## src/rtl/sram22_arb2_if.sv

```systemverilog
// Requester-side bus of sram22_arb2: two packed request ports plus tagged read responses.
// master = the two bus clients (driven together), slave = the arbiter.
interface sram22_arb2_if #(
    parameter int ADDR_WIDTH  = 9,
    parameter int DATA_WIDTH  = 8,
    parameter int WMASK_WIDTH = 8
);
    logic [1:0]               req_valid;
    logic [1:0]               req_ready;
    logic [1:0]               req_we;
    logic [2*WMASK_WIDTH-1:0] req_wmask;
    logic [2*ADDR_WIDTH-1:0]  req_addr;
    logic [2*DATA_WIDTH-1:0]  req_wdata;
    logic [1:0]               rsp_valid;
    logic [DATA_WIDTH-1:0]    rsp_rdata;

    modport master (
        output req_valid, req_we, req_wmask, req_addr, req_wdata,
        input  req_ready, rsp_valid, rsp_rdata
    );

    modport slave (
        input  req_valid, req_we, req_wmask, req_addr, req_wdata,
        output req_ready, rsp_valid, rsp_rdata
    );
endinterface

```

## src/rtl/sram22_arb2.sv

```systemverilog
// Two-port round-robin arbiter/sequencer driving a single-port sram22 macro from flops.
// Define SRAM22_ARB_FIXED_PRIO_EN for strict port-0 priority (no rotating pointer).
module sram22_arb2 #(
    parameter int ADDR_WIDTH  = 9,
    parameter int DATA_WIDTH  = 8,
    parameter int WMASK_WIDTH = 8
) (
    input  logic                   clk,
    input  logic                   rstb,
    sram22_arb2_if.slave           bus,
    output logic                   sram_ce,
    output logic                   sram_we,
    output logic [WMASK_WIDTH-1:0] sram_wmask,
    output logic [ADDR_WIDTH-1:0]  sram_addr,
    output logic [DATA_WIDTH-1:0]  sram_din,
    input  logic [DATA_WIDTH-1:0]  sram_dout
);
    generate
        if (DATA_WIDTH != WMASK_WIDTH) begin : g_bad_cfg
            $error("sram22_arb2: DATA_WIDTH must equal WMASK_WIDTH");
        end
    endgenerate

    logic [ADDR_WIDTH-1:0]  addr_arr  [2];
    logic [DATA_WIDTH-1:0]  wdata_arr [2];
    logic [WMASK_WIDTH-1:0] wmask_arr [2];

    genvar gi;
    generate
        for (gi = 0; gi < 2; gi++) begin : g_port
            assign addr_arr[gi]  = bus.req_addr[gi*ADDR_WIDTH +: ADDR_WIDTH];
            assign wdata_arr[gi] = bus.req_wdata[gi*DATA_WIDTH +: DATA_WIDTH];
            assign wmask_arr[gi] = bus.req_wmask[gi*WMASK_WIDTH +: WMASK_WIDTH];
        end
    endgenerate

    logic                   prio;
    logic [1:0]             grant;
    logic                   accept;
    logic                   sel;
    logic                   ce_reg;
    logic                   we_reg;
    logic [WMASK_WIDTH-1:0] wmask_reg;
    logic [ADDR_WIDTH-1:0]  addr_reg;
    logic [DATA_WIDTH-1:0]  din_reg;
    logic                   pend_reg;
    logic                   tag_reg;
    logic [1:0]             rsp_valid_reg;

    // Grant is masked while in reset so nothing looks accepted during rstb=0.
    always_comb begin
        grant = 2'b00;
        if (rstb) begin
            case (bus.req_valid)
                2'b01:   grant = 2'b01;
                2'b10:   grant = 2'b10;
                2'b11:   grant = prio ? 2'b10 : 2'b01;
                default: grant = 2'b00;
            endcase
        end
    end

    assign accept = |grant;
    assign sel    = grant[1];

`ifdef SRAM22_ARB_FIXED_PRIO_EN
    assign prio = 1'b0;
`else
    logic prio_reg;

    always_ff @(posedge clk or negedge rstb) begin
        if (!rstb) begin
            prio_reg <= 1'b0;
        end else if (accept) begin
            prio_reg <= ~sel;
        end
    end

    assign prio = prio_reg;
`endif

    // Stage 1 launches the access into macro-facing flops; stage 2 turns a pending read into its response pulse.
    always_ff @(posedge clk or negedge rstb) begin
        if (!rstb) begin
            ce_reg        <= 1'b0;
            we_reg        <= 1'b0;
            wmask_reg     <= '0;
            addr_reg      <= '0;
            din_reg       <= '0;
            pend_reg      <= 1'b0;
            tag_reg       <= 1'b0;
            rsp_valid_reg <= 2'b00;
        end else begin
            if (accept) begin
                ce_reg    <= 1'b1;
                we_reg    <= bus.req_we[sel];
                wmask_reg <= wmask_arr[sel];
                addr_reg  <= addr_arr[sel];
                din_reg   <= wdata_arr[sel];
                pend_reg  <= ~bus.req_we[sel];
                tag_reg   <= sel;
            end else begin
                ce_reg   <= 1'b0;
                pend_reg <= 1'b0;
            end
            rsp_valid_reg <= {pend_reg & tag_reg, pend_reg & ~tag_reg};
        end
    end

    assign bus.req_ready = grant;
    assign bus.rsp_valid = rsp_valid_reg;
    assign bus.rsp_rdata = sram_dout;
    assign sram_ce       = ce_reg;
    assign sram_we       = we_reg;
    assign sram_wmask    = wmask_reg;
    assign sram_addr     = addr_reg;
    assign sram_din      = din_reg;
endmodule

```

## src/flat_wrapper.sv

```systemverilog
// flat-port wrapper written by rule: the top's interface ports become plain ports
module sram22_arb2_flat 
#(
    parameter int ADDR_WIDTH  = 9,
    parameter int DATA_WIDTH  = 8,
    parameter int WMASK_WIDTH = 8
)
  (clk, rstb, sram_ce, sram_we, sram_wmask, sram_addr, sram_din, sram_dout, bus_req_valid, bus_req_we, bus_req_wmask, bus_req_addr, bus_req_wdata, bus_req_ready, bus_rsp_valid, bus_rsp_rdata);
  sram22_arb2_if #(.ADDR_WIDTH(ADDR_WIDTH), .DATA_WIDTH(DATA_WIDTH), .WMASK_WIDTH(WMASK_WIDTH)) bus_i ();
  input  logic clk;
  input  logic rstb;
  output logic sram_ce;
  output logic sram_we;
  output logic [WMASK_WIDTH-1:0] sram_wmask;
  output logic [ADDR_WIDTH-1:0] sram_addr;
  output logic [DATA_WIDTH-1:0] sram_din;
  input  logic [DATA_WIDTH-1:0] sram_dout;
  input wire logic [$bits(bus_i.req_valid)-1:0] bus_req_valid;
  input wire logic [$bits(bus_i.req_we)-1:0] bus_req_we;
  input wire logic [$bits(bus_i.req_wmask)-1:0] bus_req_wmask;
  input wire logic [$bits(bus_i.req_addr)-1:0] bus_req_addr;
  input wire logic [$bits(bus_i.req_wdata)-1:0] bus_req_wdata;
  output wire logic [$bits(bus_i.req_ready)-1:0] bus_req_ready;
  output wire logic [$bits(bus_i.rsp_valid)-1:0] bus_rsp_valid;
  output wire logic [$bits(bus_i.rsp_rdata)-1:0] bus_rsp_rdata;
  assign bus_i.req_valid = bus_req_valid;
  assign bus_i.req_we = bus_req_we;
  assign bus_i.req_wmask = bus_req_wmask;
  assign bus_i.req_addr = bus_req_addr;
  assign bus_i.req_wdata = bus_req_wdata;
  assign bus_req_ready = bus_i.req_ready;
  assign bus_rsp_valid = bus_i.rsp_valid;
  assign bus_rsp_rdata = bus_i.rsp_rdata;
  sram22_arb2 #(.ADDR_WIDTH(ADDR_WIDTH), .DATA_WIDTH(DATA_WIDTH), .WMASK_WIDTH(WMASK_WIDTH)) u_core (.clk(clk), .rstb(rstb), .bus(bus_i), .sram_ce(sram_ce), .sram_we(sram_we), .sram_wmask(sram_wmask), .sram_addr(sram_addr), .sram_din(sram_din), .sram_dout(sram_dout));
endmodule
```

## config.mk

```make
export PLATFORM = asap7
export DESIGN_NAME = sram22_arb2_flat
export DESIGN_NICKNAME = d
export VERILOG_FILES = /design/src/rtl/sram22_arb2_if.sv /design/src/rtl/sram22_arb2.sv /design/src/flat_wrapper.sv
export SDC_FILE = /design/constraint.sdc
export NUM_CORES = 1
export LEC_CHECK = 0
export BUFFER_PORTS_ARGS = -buffer_cell BUFx2_ASAP7_75t_R
export CORE_MARGIN = 1
export CORE_UTILIZATION = 42
export CORNER = TC
export DETAILED_ROUTE_END_ITERATION = 7
export PLACE_DENSITY = 0.86
export SLEW_MARGIN = 25
export SYNTH_ARGS = -nofsm -noshare
export SYNTH_HDL_FRONTEND = slang
export SYNTH_SLANG_ARGS = --single-unit
```

## constraint.sdc

```tcl
# times in ps, capacitances in fF
create_clock -name clk -period 180 [get_ports clk]
set_clock_uncertainty 10 [all_clocks]
set_input_delay 18 -clock clk [delete_from_list [all_inputs] [get_ports clk]]
set_output_delay 18 -clock clk [all_outputs]
set_load 1 [all_outputs]
```

Yosys cells after proc, flatten, opt, wreduce, memory -nomap -nowiden. Cells that the tools add are included.

Magnitude comparators: 2. Equal/unequal tests: 3. Mux-type cells: 16. Bitwise logic cells: 6. Reduce and logical (&&, ||, !) cells: 1.

Operators by type and width (number): $mux W8 (6); $mux W9 (3); $pmux W2 S3 (1); $eq A2 B2 Y1 const B (2); $mux W1 (4); $mux W2 (2); $not A1 Y1 (3); $and A1 B1 Y1 (2); $eq A2 B1 Y1 const B (1); $ge A2 B2 Y1 const B (1); $lt A1 B2 Y1 const B (1); $not A1 Y2 (1); $reduce_or A2 Y1 (1).

Register bits after elaboration: 32. Output and inout bits: 39. Logic and storage cells: 37.

Depth between registers and ports, before layout. Gate-level depths: netlist (run 1).

Depth in word-level cells: 7. Mapped depth: 5.

Least setup slack after synthesis (run 1). Ideal clock, no wire load.

Path kind: register -> register. Start point: reg u_core.prio_reg, in the netlist u_core.prio. End point: reg u_core.addr_reg[7], in the netlist u_core.sram_addr[7]. Arrival: 182.0 ps. Slack: -20.5 ps. Stages on the path, launching flop included: 5. Clock period less this slack: 200.5 ps. Path through: DFFASRHQNx1 > AND2x4 > BUFx3 > OR3x1 > OA211x2.

Word-level cells in the longest chain between the ends: 7. Elaborated cells between the ends (all ways): 8. Those cells by class: mux (6); bitwise (1); reduce/logical (1).

RTL lines: from (decl) (line sram22_arb2.sv:69) `logic prio_reg;`; from (signal assigned) (line sram22_arb2.sv:75) `prio_reg <= ~sel;`; $mux W2 (*) (line sram22_arb2.sv:57) `2'b11: grant = prio ? 2'b10 : 2'b01;`; $pmux W2 S3 (*) (line sram22_arb2.sv:54) `case (bus.req_valid)`; $mux W2 (*) (line sram22_arb2.sv:53) `if (rstb) begin`; $not A1 Y2 (not written as such) (line sram22_arb2.sv:98) `addr_reg <= addr_arr[sel];`; $mux W9 (not written as such) (3 in series) (line sram22_arb2.sv:98); to (signal assigned) (line sram22_arb2.sv:98); to (decl) (line sram22_arb2.sv:44) `logic [ADDR_WIDTH-1:0] addr_reg;`.

Every way passes the cells marked *; elsewhere a longest branch is shown, timed or not. The select of a mux whose other input is x is not followed. A chain may end at the register's enable or synchronous reset.

Worst setup path in the final report (run 1).
Start point: reg u_core.prio_reg, in the netlist u_core.prio. End point: out bus_req_ready[0].

Word-level cells in the longest chain between the ends: 3.

RTL lines: $mux W2 (line sram22_arb2.sv:57); $pmux W2 S3 (line sram22_arb2.sv:54); $mux W2 (line sram22_arb2.sv:53); to (decl) (line flat_wrapper.sv:23) `output wire logic [$bits(bus_i.req_ready)-1:0] bus_req_ready;`.

No other way between the ends.

==> flow_metrics.env, run 1 <==
export IMPL_result_of_the_run="complete, but fails checks"
export IMPL_failed_checks="negative setup slack"
export IMPL_num_io_pins=103
export IMPL_drt_total_wl_um=705
export IMPL_worst_endpoint_required_ps=152
export IMPL_largest_register_ffs=9
export IMPL_crit_top_cell="BUFx3"
export IMPL_drt_vias_per_instance=5.61
export IMPL_synth_seq_area_share=0.493
export IMPL_max_cap_violations=0
export IMPL_r2r_slack_ps=-35
export IMPL_areaGrowthSynthToFinish_pct=69.4
export IMPL_gr_total_overflow=0
export IMPL_critical_path_reg2reg_startpoint="u_core.prio$_DFFE_PN0P_"
export IMPL_ir_worst_vdd_mv=4.58
export IMPL_cpLargestDelayFamily="flip-flops"
export IMPL_gr_usage_all_layers=0.0900
export IMPL_timing_critical_path_buf_inv=2
export IMPL_cp_data_arrival_time_ps=196
export IMPL_post_drt_wl_per_cell_um=1.65
export IMPL_chipHeight_um=9.66
export IMPL_setup_slack_ps=-44.1
export IMPL_cts_tree="built"
export IMPL_r2r_end="u_core.sram_wmask[5]$_DFFE_PN0P_"
export IMPL_hpwl_um=489
export IMPL_post_synth_num_cell_types=18
export IMPL_pwr_share_seq=0.352
export IMPL_p_int_w=0.000459
export IMPL_power_net_switching_w=0.000181
export IMPL_cts_sinks=32
export IMPL_detail_route_drc_violations=0
export IMPL_initial_utilization=0.428
export IMPL_grt_start_max_net_pins=19
export IMPL_core_um2=57.6
export IMPL_place_congestion=0.524
export IMPL_timing_final_setup_violations=32
export IMPL_finalWorstPathRequiredPeriod_ps=224
export IMPL_p_leak_nw=31.9
export IMPL_final_net_count=434
export IMPL_crit_chain="BUFx3 > OA211x2 > BUFx3"
export IMPL_fp_row_count=28
export IMPL_floorplan_die_area_um2=93.3
export IMPL_worst_path_largest_cell_delay_ps=68
export IMPL_postSynthCellCount=171
export IMPL_number_of_global_route_vias_before_repair=2369
export IMPL_max_slew_margin_rel=0.810
export IMPL_reg2reg_depth=4
export IMPL_antennaDiodeCount=0
export IMPL_place_inst=343
export IMPL_via_count=2396
export IMPL_synth_ff_latch_count=32
export IMPL_crit_path_top_delay_cell="DFFASRHQNx1"
export IMPL_fin_tns_setup_ps=-892
export IMPL_max_slew_worst_pin_slew_ps=60.8
export IMPL_post_route_cells_drive_above_1_share=0.590
export IMPL_drt_first_iter_violations=21
export IMPL_route_antenna_remaining_nets=0
export IMPL_worst_skew_pair_late_latency_ps=49
export IMPL_synth_warnings=1
export IMPL_cts_inserted_buffers=5
export IMPL_fillCellCount=249
export IMPL_globalRoutem4Util=0.0472
export IMPL_final_core_util=0.725
export IMPL_grt_m3_usage=0.190
export IMPL_syn_area_per_cell_um2=0.144
export IMPL_portBuffers=86
export IMPL_dr_pass1_iters=3
export IMPL_p_sw_frac=0.282
export IMPL_comb_power_share=0.396
export IMPL_critical_path_max_fanout=2
export IMPL_first_pass_grt_wire_length_um=1040
export IMPL_critPathCaptureType="primary output"
export IMPL_globalRoute_busiestLayer="M3"
export IMPL_ctsRootBufferMaster="BUFx2"
export IMPL_startpoint_type="register"
export IMPL_max_freq_ghz=4.46
export IMPL_hold_violations=0
export IMPL_post_cts_clock_slew_at_the_launch_and_capture_registers_of_the_worst_setup_and_hold_paths_ps=28
export IMPL_power_density_cell_area_mw_per_mm2=15300
export IMPL_chipWidth_um=9.66
export IMPL_crit_path_end="bus_req_ready[0]"
export IMPL_finalMaxSlewViolations=0
export IMPL_final_worst_path_cycle_share=1.25
export IMPL_netlist_area_um2=24.6
export IMPL_worst_setup_path_type="register to primary output"
export IMPL_crit_path_start="u_core.prio$_DFFE_PN0P_"
export IMPL_grt_setup_unrepaired="true"
export IMPL_critical_path_cell_count=3
export IMPL_p_clk_frac=0.253
export IMPL_hold_path_class="input pin to async pin"
export IMPL_clock_tree_buffer_depth=2
export IMPL_cts_htree_levels=2
export IMPL_layout_cells_non_filler=427
export IMPL_use_m2=0.173
-- placed cells by master, fill, tap and decap left out --
| cell | synthesis | final |
|---|---|---|
| AO222x2 | 10 | 10 |
| BUFx3 | 3 | 60 |
| NOR2x1 | 3 | 3 |
| AND2x4 | 1 | 1 |
| NAND2x2 | 1 | 1 |
| BUFx10 | 0 | 2 |
| NOR2x2 | 1 | 1 |
| BUFx2 | 11 | 112 |
| BUFx12f | 1 | 1 |
| OA211x2 | 17 | 17 |
| INVx1 | 33 | 33 |
| OAI21x1 | 2 | 2 |
| BUFx8 | 0 | 1 |
| NAND2x1 | 16 | 16 |
| OR3x1 | 32 | 32 |
| DFFASRHQNx1 | 32 | 32 |
| BUFx6f | 4 | 12 |
| TIEHIx1 | 1 | 32 |
| INVx2 | 1 | 1 |
| AO21x1 | 2 | 2 |
-- power by group through the flow --
stage	Clock, W	Combinational [W]	Sequential (W)
floorplan	0	0.000104	0.000231
global placement	0	0.000172	0.000232
detailed placement	0	0.000174	0.000233
CTS	0.000164	0.000214	0.000226
global route	0.000170	0.000265	0.000226
finish	0.000162	0.000253	0.000225
-- synthesized netlist by cell type --
| cell type | instances | area (um2) |
|---|---|---|
| INVx1 | 33 | 1.44 |
| DFFASRHQNx1 | 32 | 12.1 |
| OR3x1 | 32 | 2.80 |
| OA211x2 | 17 | 1.98 |
| NAND2x1 | 16 | 1.40 |
| BUFx2 | 11 | 0.802 |
| AO222x2 | 10 | 1.75 |
| BUFx6f | 4 | 0.583 |
| BUFx3 | 3 | 0.262 |
| NOR2x1 | 3 | 0.262 |
| AO21x1 | 2 | 0.175 |
| OAI21x1 | 2 | 0.233 |
| AND2x4 | 1 | 0.146 |
| BUFx12f | 1 | 0.262 |
| INVx2 | 1 | 0.0583 |
| NAND2x2 | 1 | 0.146 |
| NOR2x2 | 1 | 0.146 |
| TIEHIx1 | 1 | 0.0437 |
-- metal layers --
metal  wire length, um  vias up  part of all wire
M3                 358      196              0.51
M5                  33        6             0.047
M7                   0        -                 0
M4                 100       48              0.14
M6                   0        0                 0
M1                   -      934                 -
M2                 211     1212              0.30
-- worst min path at each step --
stage | startpoint | end | slack [ps]
3_3_place_gp | sram_dout[3] | bus_rsp_rdata[3] | 26
5_1_grt | rstb | u_core.sram_addr[1]$_DFFE_PN0P_ | 2
2_1_floorplan | rstb | u_core.bus.rsp_valid[0]$_DFF_PN0_ | -13
3_5_place_dp | sram_dout[3] | bus_rsp_rdata[3] | 26
4_1_cts | bus_req_addr[8] | u_core.sram_addr[8]$_DFFE_PN0P_ | 0.4
6_report | rstb | u_core.sram_addr[1]$_DFFE_PN0P_ | 5
-- metrics by stage --
step	hold slack [ps]	worst slack, ps	instance area, um2	power [W]
after global placement	26.0	-16.2	33.9	0.000404
after detailed placement	26.0	-19.8	33.9	0.000407
final	4.91	-44.1	41.7	0.000640
after floorplan	-13.2	-17.7	26.0	0.000335
after global routing	2.31	-51.4	41.7	0.000661
after CTS	0.355	-47.4	39.6	0.000604
-- worst register-to-register path, stage by stage, from the launching register on --
cell	delay, ps
DFFASRHQNx1	68
BUFx3	25
OA211x2	33
BUFx3	28
AO222x2	46
-- layout make-up --
cell class	count	area [um2]	area share
sequential	32	12.1	0.291
tap	56	1.63	0.0391
tie	32	1.40	0.0336
timing repair buffer	180	15.1	0.361
inverter	34	1.50	0.0360
clock buffer	8	0.948	0.0227
multi-input combinational	85	9.04	0.217
-- what timing repair did --
item / 4_1_cts / 5_1_grt
pin swaps: 34 / 17
endpoints found under the hold margin: 43 / 4
setup endpoints to repair: 44 / 57
hold buffers: 42 / 4
setup buffers: 12 / 18
cloned: 1 / 0
resized for setup: 19 / 21
-- kinds of logic (layout without fill, tap and decap cells) --
family                 Yosys count  after routing  share of synthesized area
flip-flops                      32             32                      0.493
AND/OR/NAND/NOR                 54             54                      0.199
AO/OA/AOI/OAI                   31             31                      0.168
other                            1             32                    0.00178
buffers and inverters           53            222                      0.139
No activity file was read; power rests on OpenSTA's default activity.
==> inputs of run 2 (changes only) <==
--- a/config.mk
+++ b/config.mk
@@ -5,9 +5,10 @@
 export SDC_FILE = /design/constraint.sdc
 export NUM_CORES = 1
 export LEC_CHECK = 0
+export ABC_AREA = 1
 export BUFFER_PORTS_ARGS = -buffer_cell BUFx2_ASAP7_75t_R
 export CORE_MARGIN = 1
-export CORE_UTILIZATION = 42
+export CORE_UTILIZATION = 44
 export CORNER = TC
 export DETAILED_ROUTE_END_ITERATION = 7
 export PLACE_DENSITY = 0.86
==> flow_metrics.env, run 2 <==
export IMPL_p_int_w=0.000416
export IMPL_cts_tree="built"
export IMPL_final_net_count=512
export IMPL_synth_async_sr_flop_share=1.00
export IMPL_worst_path_largest_cell_delay_ps=73
export IMPL_finalMaxSlewViolations=0
export IMPL_synth_ff_latch_count=32
export IMPL_worst_skew_pair_late_latency_ps=50
export IMPL_layout_cells_non_filler=507
export IMPL_synth_warnings=1
export IMPL_grt_start_max_net_pins=22
export IMPL_clock_tree_buffer_depth=2
export IMPL_crit_path_start="u_core.prio$_DFFE_PN0P_"
export IMPL_gr_usage_all_layers=0.101
export IMPL_portBuffers=86
export IMPL_post_synth_num_cell_types=17
export IMPL_post_synth_top_count_cell="NAND2x1"
export IMPL_crit_path_top_delay_cell="DFFASRHQNx1"
export IMPL_pwr_share_seq=0.354
export IMPL_first_pass_grt_wire_length_um=1280
export IMPL_hold_path_class="input pin to register"
export IMPL_place_congestion=0.517
export IMPL_startpoint_type="register"
export IMPL_final_worst_path_cycle_share=1.29
export IMPL_cts_sinks=32
export IMPL_fillCellCount=263
export IMPL_detail_route_drc_violations=0
export IMPL_synthAdderAreaFrac=0
export IMPL_number_of_global_route_vias_before_repair=2810
export IMPL_netlist_area_um2=28.4
export IMPL_chipWidth_um=10.0
export IMPL_synth_compound_area_share=0.146
export IMPL_fin_tns_setup_ps=-1192
export IMPL_power_density_cell_area_mw_per_mm2=12600
export IMPL_failed_checks="negative setup slack"
export IMPL_post_place_ws_ps=-22.1
export IMPL_synth_seq_area_share=0.428
export IMPL_largest_register_ffs=9
export IMPL_p_sw_frac=0.334
export IMPL_hold_path_startpoint="bus_req_addr[1]"
export IMPL_power_net_switching_w=0.000209
export IMPL_place_inst=375
export IMPL_num_io_pins=103
export IMPL_worst_endpoint_required_ps=152
export IMPL_antennaDiodeCount=0
export IMPL_p_clk_frac=0.201
export IMPL_finalWorstPathRequiredPeriod_ps=231
export IMPL_hold_violations=0
export IMPL_design_power_total_w=0.000624
export IMPL_drt_total_wl_um=832
export IMPL_max_cap_violations=0
export IMPL_timing_final_setup_violations=30
export IMPL_crit_chain="INVx2 > NAND2x2 > NAND2x1 > INVx1 > BUFx3"
export IMPL_areaGrowthSynthToFinish_pct=75.3
export IMPL_post_route_cells_drive_above_1_share=0.621
export IMPL_ctsRootBufferMaster="BUFx2"
export IMPL_drt_first_iter_violations=28
export IMPL_largest_family_of_logic_cells_by_synthesized_area="simple AND/OR/NAND/NOR gates"
export IMPL_cts_htree_levels=2
export IMPL_max_slew_worst_pin_slew_ps=76.7
export IMPL_post_cts_clock_slew_at_the_launch_and_capture_registers_of_the_worst_setup_and_hold_paths_ps=30
export IMPL_critical_path_reg2reg_startpoint="u_core.prio$_DFFE_PN0P_"
export IMPL_ir_worst_vdd_mv=3.39
export IMPL_synth_top_area_frac=0.428
export IMPL_cp_data_arrival_time_ps=203
export IMPL_synth_simple_gate_area_share=0.311
export IMPL_cts_inserted_buffers=5
export IMPL_hpwl_um=490
export IMPL_syn_area_per_cell_um2=0.140
export IMPL_cell_accounting_for_the_most_synthesized_area="DFFASRHQNx1"
export IMPL_route_antenna_remaining_nets=0
export IMPL_dr_pass1_iters=2
export IMPL_max_slew_margin_rel=0.760
export IMPL_result_of_the_run="complete, but fails checks"
export IMPL_synth_xor_xnor_area_share=0
export IMPL_gr_total_overflow=0
export IMPL_worst_setup_path_type="register to primary output"
export IMPL_postSynthCellCount=202
export IMPL_core_um2=62.6
export IMPL_final_cell_mix="BUFx2 (176), BUFx3 (42), AOI21x1 (32), DFFASRHQNx1 (32), TIEHIx1 (32)"
export IMPL_initial_utilization=0.453
export IMPL_max_freq_ghz=4.32
export IMPL_critical_path_max_fanout=2
export IMPL_grt_setup_unrepaired="true"
export IMPL_synth_ff_type="DFFASRHQNx1"
export IMPL_p_leak_nw=37.7
export IMPL_chipHeight_um=10.0
export IMPL_critPathCaptureType="primary output"
export IMPL_setup_slack_ps=-51.4
export IMPL_synth_commonest_cells="NAND2x1 (39), INVx1 (33), AOI21x1 (32), DFFASRHQNx1 (32), NAND3x1 (20)"
export IMPL_via_count=2779
export IMPL_post_drt_wl_per_cell_um=1.64
export IMPL_comb_power_share=0.445
export IMPL_mostFrequentLayoutCell="BUFx2"
export IMPL_synthTopCellsByArea="DFFASRHQNx1 (43%), AOI21x1 (13%), NAND2x1 (12%), NAND3x1 (11%), AND2x2 (5.6%)"
export IMPL_floorplan_die_area_um2=101
export IMPL_fp_row_count=29
export IMPL_drt_vias_per_instance=5.48
==> run 2: what timing repair did <==
item,in CTS,in global routing
setup endpoints to repair,31,52
hold buffers,101,6
setup buffers,6,10
cloned,1,0
hold endpoints to repair,59,3
pin swaps,14,15
gates resized for setup,22,31
==> run 2: cell families after synthesis <==
| group | Yosys count |
|---|---|
| compound gates | 36 |
| other cells | 1 |
| buf+inv | 51 |
| flops | 32 |
| simple gates | 82 |
==> run 2: layout make-up <==
| class | count | area, um2 | share of cell area |
|---|---|---|---|
| clock buffers | 8 | 0.685 | 0.0138 |
| inverters | 34 | 1.56 | 0.0314 |
| multi-input cells | 118 | 14.1 | 0.284 |
| flip-flops and latches | 32 | 12.1 | 0.244 |
| well taps | 58 | 1.69 | 0.0340 |
| tie cells | 32 | 1.40 | 0.0282 |
| repair buffers | 225 | 18.1 | 0.365 |
==> run 2: critical path: cells and delay by family (launching register included) <==
kind / cells / cell delay (ps)
flip-flops: 1 / 73
AND/OR/NAND/NOR: 2 / 23
buffers and inverters: 3 / 55
==> run 2: routing by layer <==
| metal | GRT usage | wire [um] | up-vias |
|---|---|---|---|
| M7 | 0 | 0 | - |
| M6 | 0.00327 | 0 | 4 |
| M5 | 0.0298 | 35 | 14 |
| M4 | 0.0376 | 93 | 35 |
| M3 | 0.230 | 447 | 203 |
| M2 | 0.191 | 253 | 1454 |
| M1 | - | - | 1069 |
==> run 2: stage by stage <==
step / utilization / area [um2] / hold slack, ps
final: 0.794 / 49.7 / 6.49
after global routing: 0.794 / 49.7 / 5.32
after CTS: 0.762 / 47.7 / -17.6
after detailed placement: 0.606 / 38.0 / 8.13
after global placement: 0.606 / 38.0 / 7.94
after floorplan: - / 30.0 / -13.2
==> run 2: worst paths after layout <==
path,endpoint,slack [ps],cells past startpoint
worst max register to register,u_core.sram_din[3]$_DFFE_PN0P_,-46,6
worst min-delay path,u_core.sram_addr[1]$_DFFE_PN0P_,6,5
worst min register to register,u_core.bus.rsp_valid[1]$_DFF_PN0_,46,1
max in group asynchronous,u_core.tag_reg$_DFFE_PN0P_,105,4
min in group asynchronous,u_core.prio$_DFFE_PN0P_,9,4
worst max-delay path,bus_req_ready[0],-51,5
==> run 2: power groups by stage <==
stage               Sequential [W]  Combinational (W)  Clock [W]
floorplan                 0.000223           0.000122          0
global placement          0.000224           0.000191          0
detailed placement        0.000225           0.000193          0
CTS                       0.000220           0.000245   0.000126
global route              0.000222           0.000290   0.000132
finish                    0.000221           0.000278   0.000126
==> inputs of run 3 (changes only) <==
--- a/config.mk
+++ b/config.mk
@@ -8,10 +8,10 @@
 export ABC_AREA = 1
 export BUFFER_PORTS_ARGS = -buffer_cell BUFx2_ASAP7_75t_R
 export CORE_MARGIN = 1
-export CORE_UTILIZATION = 44
+export CORE_UTILIZATION = 36
 export CORNER = TC
 export DETAILED_ROUTE_END_ITERATION = 7
-export PLACE_DENSITY = 0.86
+export PLACE_DENSITY = 0.75
 export SLEW_MARGIN = 25
 export SYNTH_ARGS = -nofsm -noshare
 export SYNTH_HDL_FRONTEND = slang
==> flow_metrics.env, run 3 (synthesized netlist as in run 2, its figures left out) <==
export IMPL_result_of_the_run="complete, but fails checks"
export IMPL_failed_checks="negative setup slack"
export IMPL_cts_htree_levels=2
export IMPL_route_antenna_remaining_nets=0
export IMPL_crit_path_top_delay_cell="DFFASRHQNx1"
export IMPL_final_core_util=0.664
export IMPL_post_cts_clock_slew_at_the_launch_and_capture_registers_of_the_worst_setup_and_hold_paths_ps=32
export IMPL_areaGrowthSynthToFinish_pct=78.0
export IMPL_crit_top_cell="BUFx6f"
export IMPL_cts_inserted_buffers=5
export IMPL_fillCellCount=360
export IMPL_mostFrequentLayoutCell="BUFx2"
export IMPL_core_um2=76.0
export IMPL_finalWorstPathRequiredPeriod_ps=227
export IMPL_final_worst_path_cycle_share=1.26
export IMPL_num_io_pins=103
export IMPL_regArea_um2=12.1
export IMPL_setup_slack_ps=-47.1
export IMPL_startpoint_type="register"
export IMPL_gr_total_overflow=0
export IMPL_post_route_cells_drive_above_1_share=0.629
export IMPL_worst_endpoint_required_ps=152
export IMPL_detail_route_drc_violations=0
export IMPL_design_power_total_w=0.000667
export IMPL_dr_pass1_iters=4
export IMPL_ir_worst_vdd_mv=3.93
export IMPL_fp_row_count=32
export IMPL_final_cell_mix="BUFx2 (169), BUFx3 (49), AOI21x1 (32), DFFASRHQNx1 (32), TIEHIx1 (32)"
export IMPL_place_inst=381
export IMPL_place_congestion=0.518
export IMPL_finished_layout_cell_area_um2=50.5
export IMPL_number_of_global_route_vias_before_repair=2789
export IMPL_drt_total_wl_um=831
export IMPL_timing_final_setup_violations=33
export IMPL_largest_register_ffs=9
export IMPL_via_count=2700
export IMPL_clock_tree_buffer_depth=2
export IMPL_hpwl_um=509
export IMPL_max_slew_worst_pin_slew_ps=77.1
export IMPL_antennaDiodeCount=0
export IMPL_timing_critical_path_buf_inv=2
export IMPL_max_cap_violations=0
export IMPL_finalMaxSlewViolations=0
export IMPL_worst_setup_path_type="register to primary output"
export IMPL_layout_cells_non_filler=512
export IMPL_postPlaceCellArea_um2=38.0
export IMPL_critical_path_max_fanout=2
export IMPL_hold_path_class="input pin to register"
export IMPL_post_drt_wl_per_cell_um=1.62
export IMPL_portBuffers=86
export IMPL_gr_usage_all_layers=0.0878
export IMPL_initial_utilization=0.373
export IMPL_cts_tree="built"
export IMPL_cp_data_arrival_time_ps=199
export IMPL_power_density_cell_area_mw_per_mm2=13200
export IMPL_p_leak_nw=38.8
export IMPL_chipWidth_um=10.9
export IMPL_grt_setup_unrepaired="true"
export IMPL_cpLargestDelayFamily="flip-flops"
export IMPL_critPathCaptureType="primary output"
export IMPL_floorplan_die_area_um2=118
export IMPL_first_pass_grt_wire_length_um=1340
export IMPL_cts_sinks=32
export IMPL_worst_path_largest_cell_delay_ps=72
export IMPL_hold_violations=0
export IMPL_ctsRootBufferMaster="BUFx2"
export IMPL_max_freq_ghz=4.40
export IMPL_crit_chain="AND2x4 > NOR2x2 > BUFx6f > BUFx6f"
export IMPL_final_net_count=511
export IMPL_max_slew_margin_rel=0.759
export IMPL_worst_skew_pair_late_latency_ps=51
export IMPL_drt_first_iter_violations=15
export IMPL_area_of_the_multi_input_gates_um2=14.4
export IMPL_chipHeight_um=10.9
export IMPL_drt_vias_per_instance=5.27
export IMPL_grt_start_max_net_pins=22
## run 3: layout make-up
cell class                 count  share of cell area
clock buffer                   8              0.0188
inverter                      34              0.0306
multi-input combinational    118               0.285
tap                           64              0.0370
timing repair buffer         224               0.360
tie                           32              0.0277
sequential                    32               0.240
## run 3: tightest hold or removal path, cell delays in order
cell	delay, ps
BUFx2	15
BUFx2	17
BUFx2	18
NAND2x2	8
NAND3x1	7
## run 3: worst paths after layout
kind | end | slack [ps] | from | cells after the start
setup / recovery | bus_req_ready[1] | -47 | u_core.prio$_DFFE_PN0P_ | 4
hold reg to reg | u_core.bus.rsp_valid[1]$_DFF_PN0_ | 44 | u_core.tag_reg$_DFFE_PN0P_ | 1
min in group asynchronous | u_core.sram_din[6]$_DFFE_PN0P_ | 10 | rstb | 4
setup reg to reg | u_core.sram_din[4]$_DFFE_PN0P_ | -38 | u_core.prio$_DFFE_PN0P_ | 6
hold / removal | u_core.sram_addr[8]$_DFFE_PN0P_ | 3 | bus_req_addr[17] | 5
max in group asynchronous | u_core.sram_addr[7]$_DFFE_PN0P_ | 116 | rstb | 4
## run 3: where the power goes
group / total, W / switching, W / internal [W]
clock: 0.000168 / 0.0000746 / 0.0000930
combinational: 0.000279 / 0.000126 / 0.000153
sequential: 0.000221 / 0.0000141 / 0.000206
## run 3: per-layer routing
metal  GRT usage  vias to the layer above  wire, um  share of wire
M7             0                        -         0              0
M6      0.000538                        0         0              0
M5        0.0285                        2        37          0.045
M4        0.0378                       52        83           0.10
M3         0.183                      170       438           0.53
M2         0.178                     1409       271           0.33
M1             -                     1067         -              -
## run 3: repair_timing
| action | in CTS | in global routing |
|---|---|---|
| endpoints found under the setup margin | 38 | 57 |
| setup buffers | 9 | 10 |
| hold endpoints to repair | 59 | 2 |
| hold buffers | 102 | 4 |
| gates resized for setup | 35 | 36 |
| pin swaps | 20 | 12 |
| cloned | 2 | 0 |
## run 3: metrics by stage
stage | worst slack [ps] | hold WS, ps | setup TNS [ps]
6_report | -47.1 | 3.08 | -972
5_1_grt | -55.1 | 2.25 | -1279
4_1_cts | -58.7 | -18.1 | -999
3_5_place_dp | -18.9 | 26.0 | -476
3_3_place_gp | -16.3 | 26.0 | -401
2_1_floorplan | -28.3 | -13.2 | -556
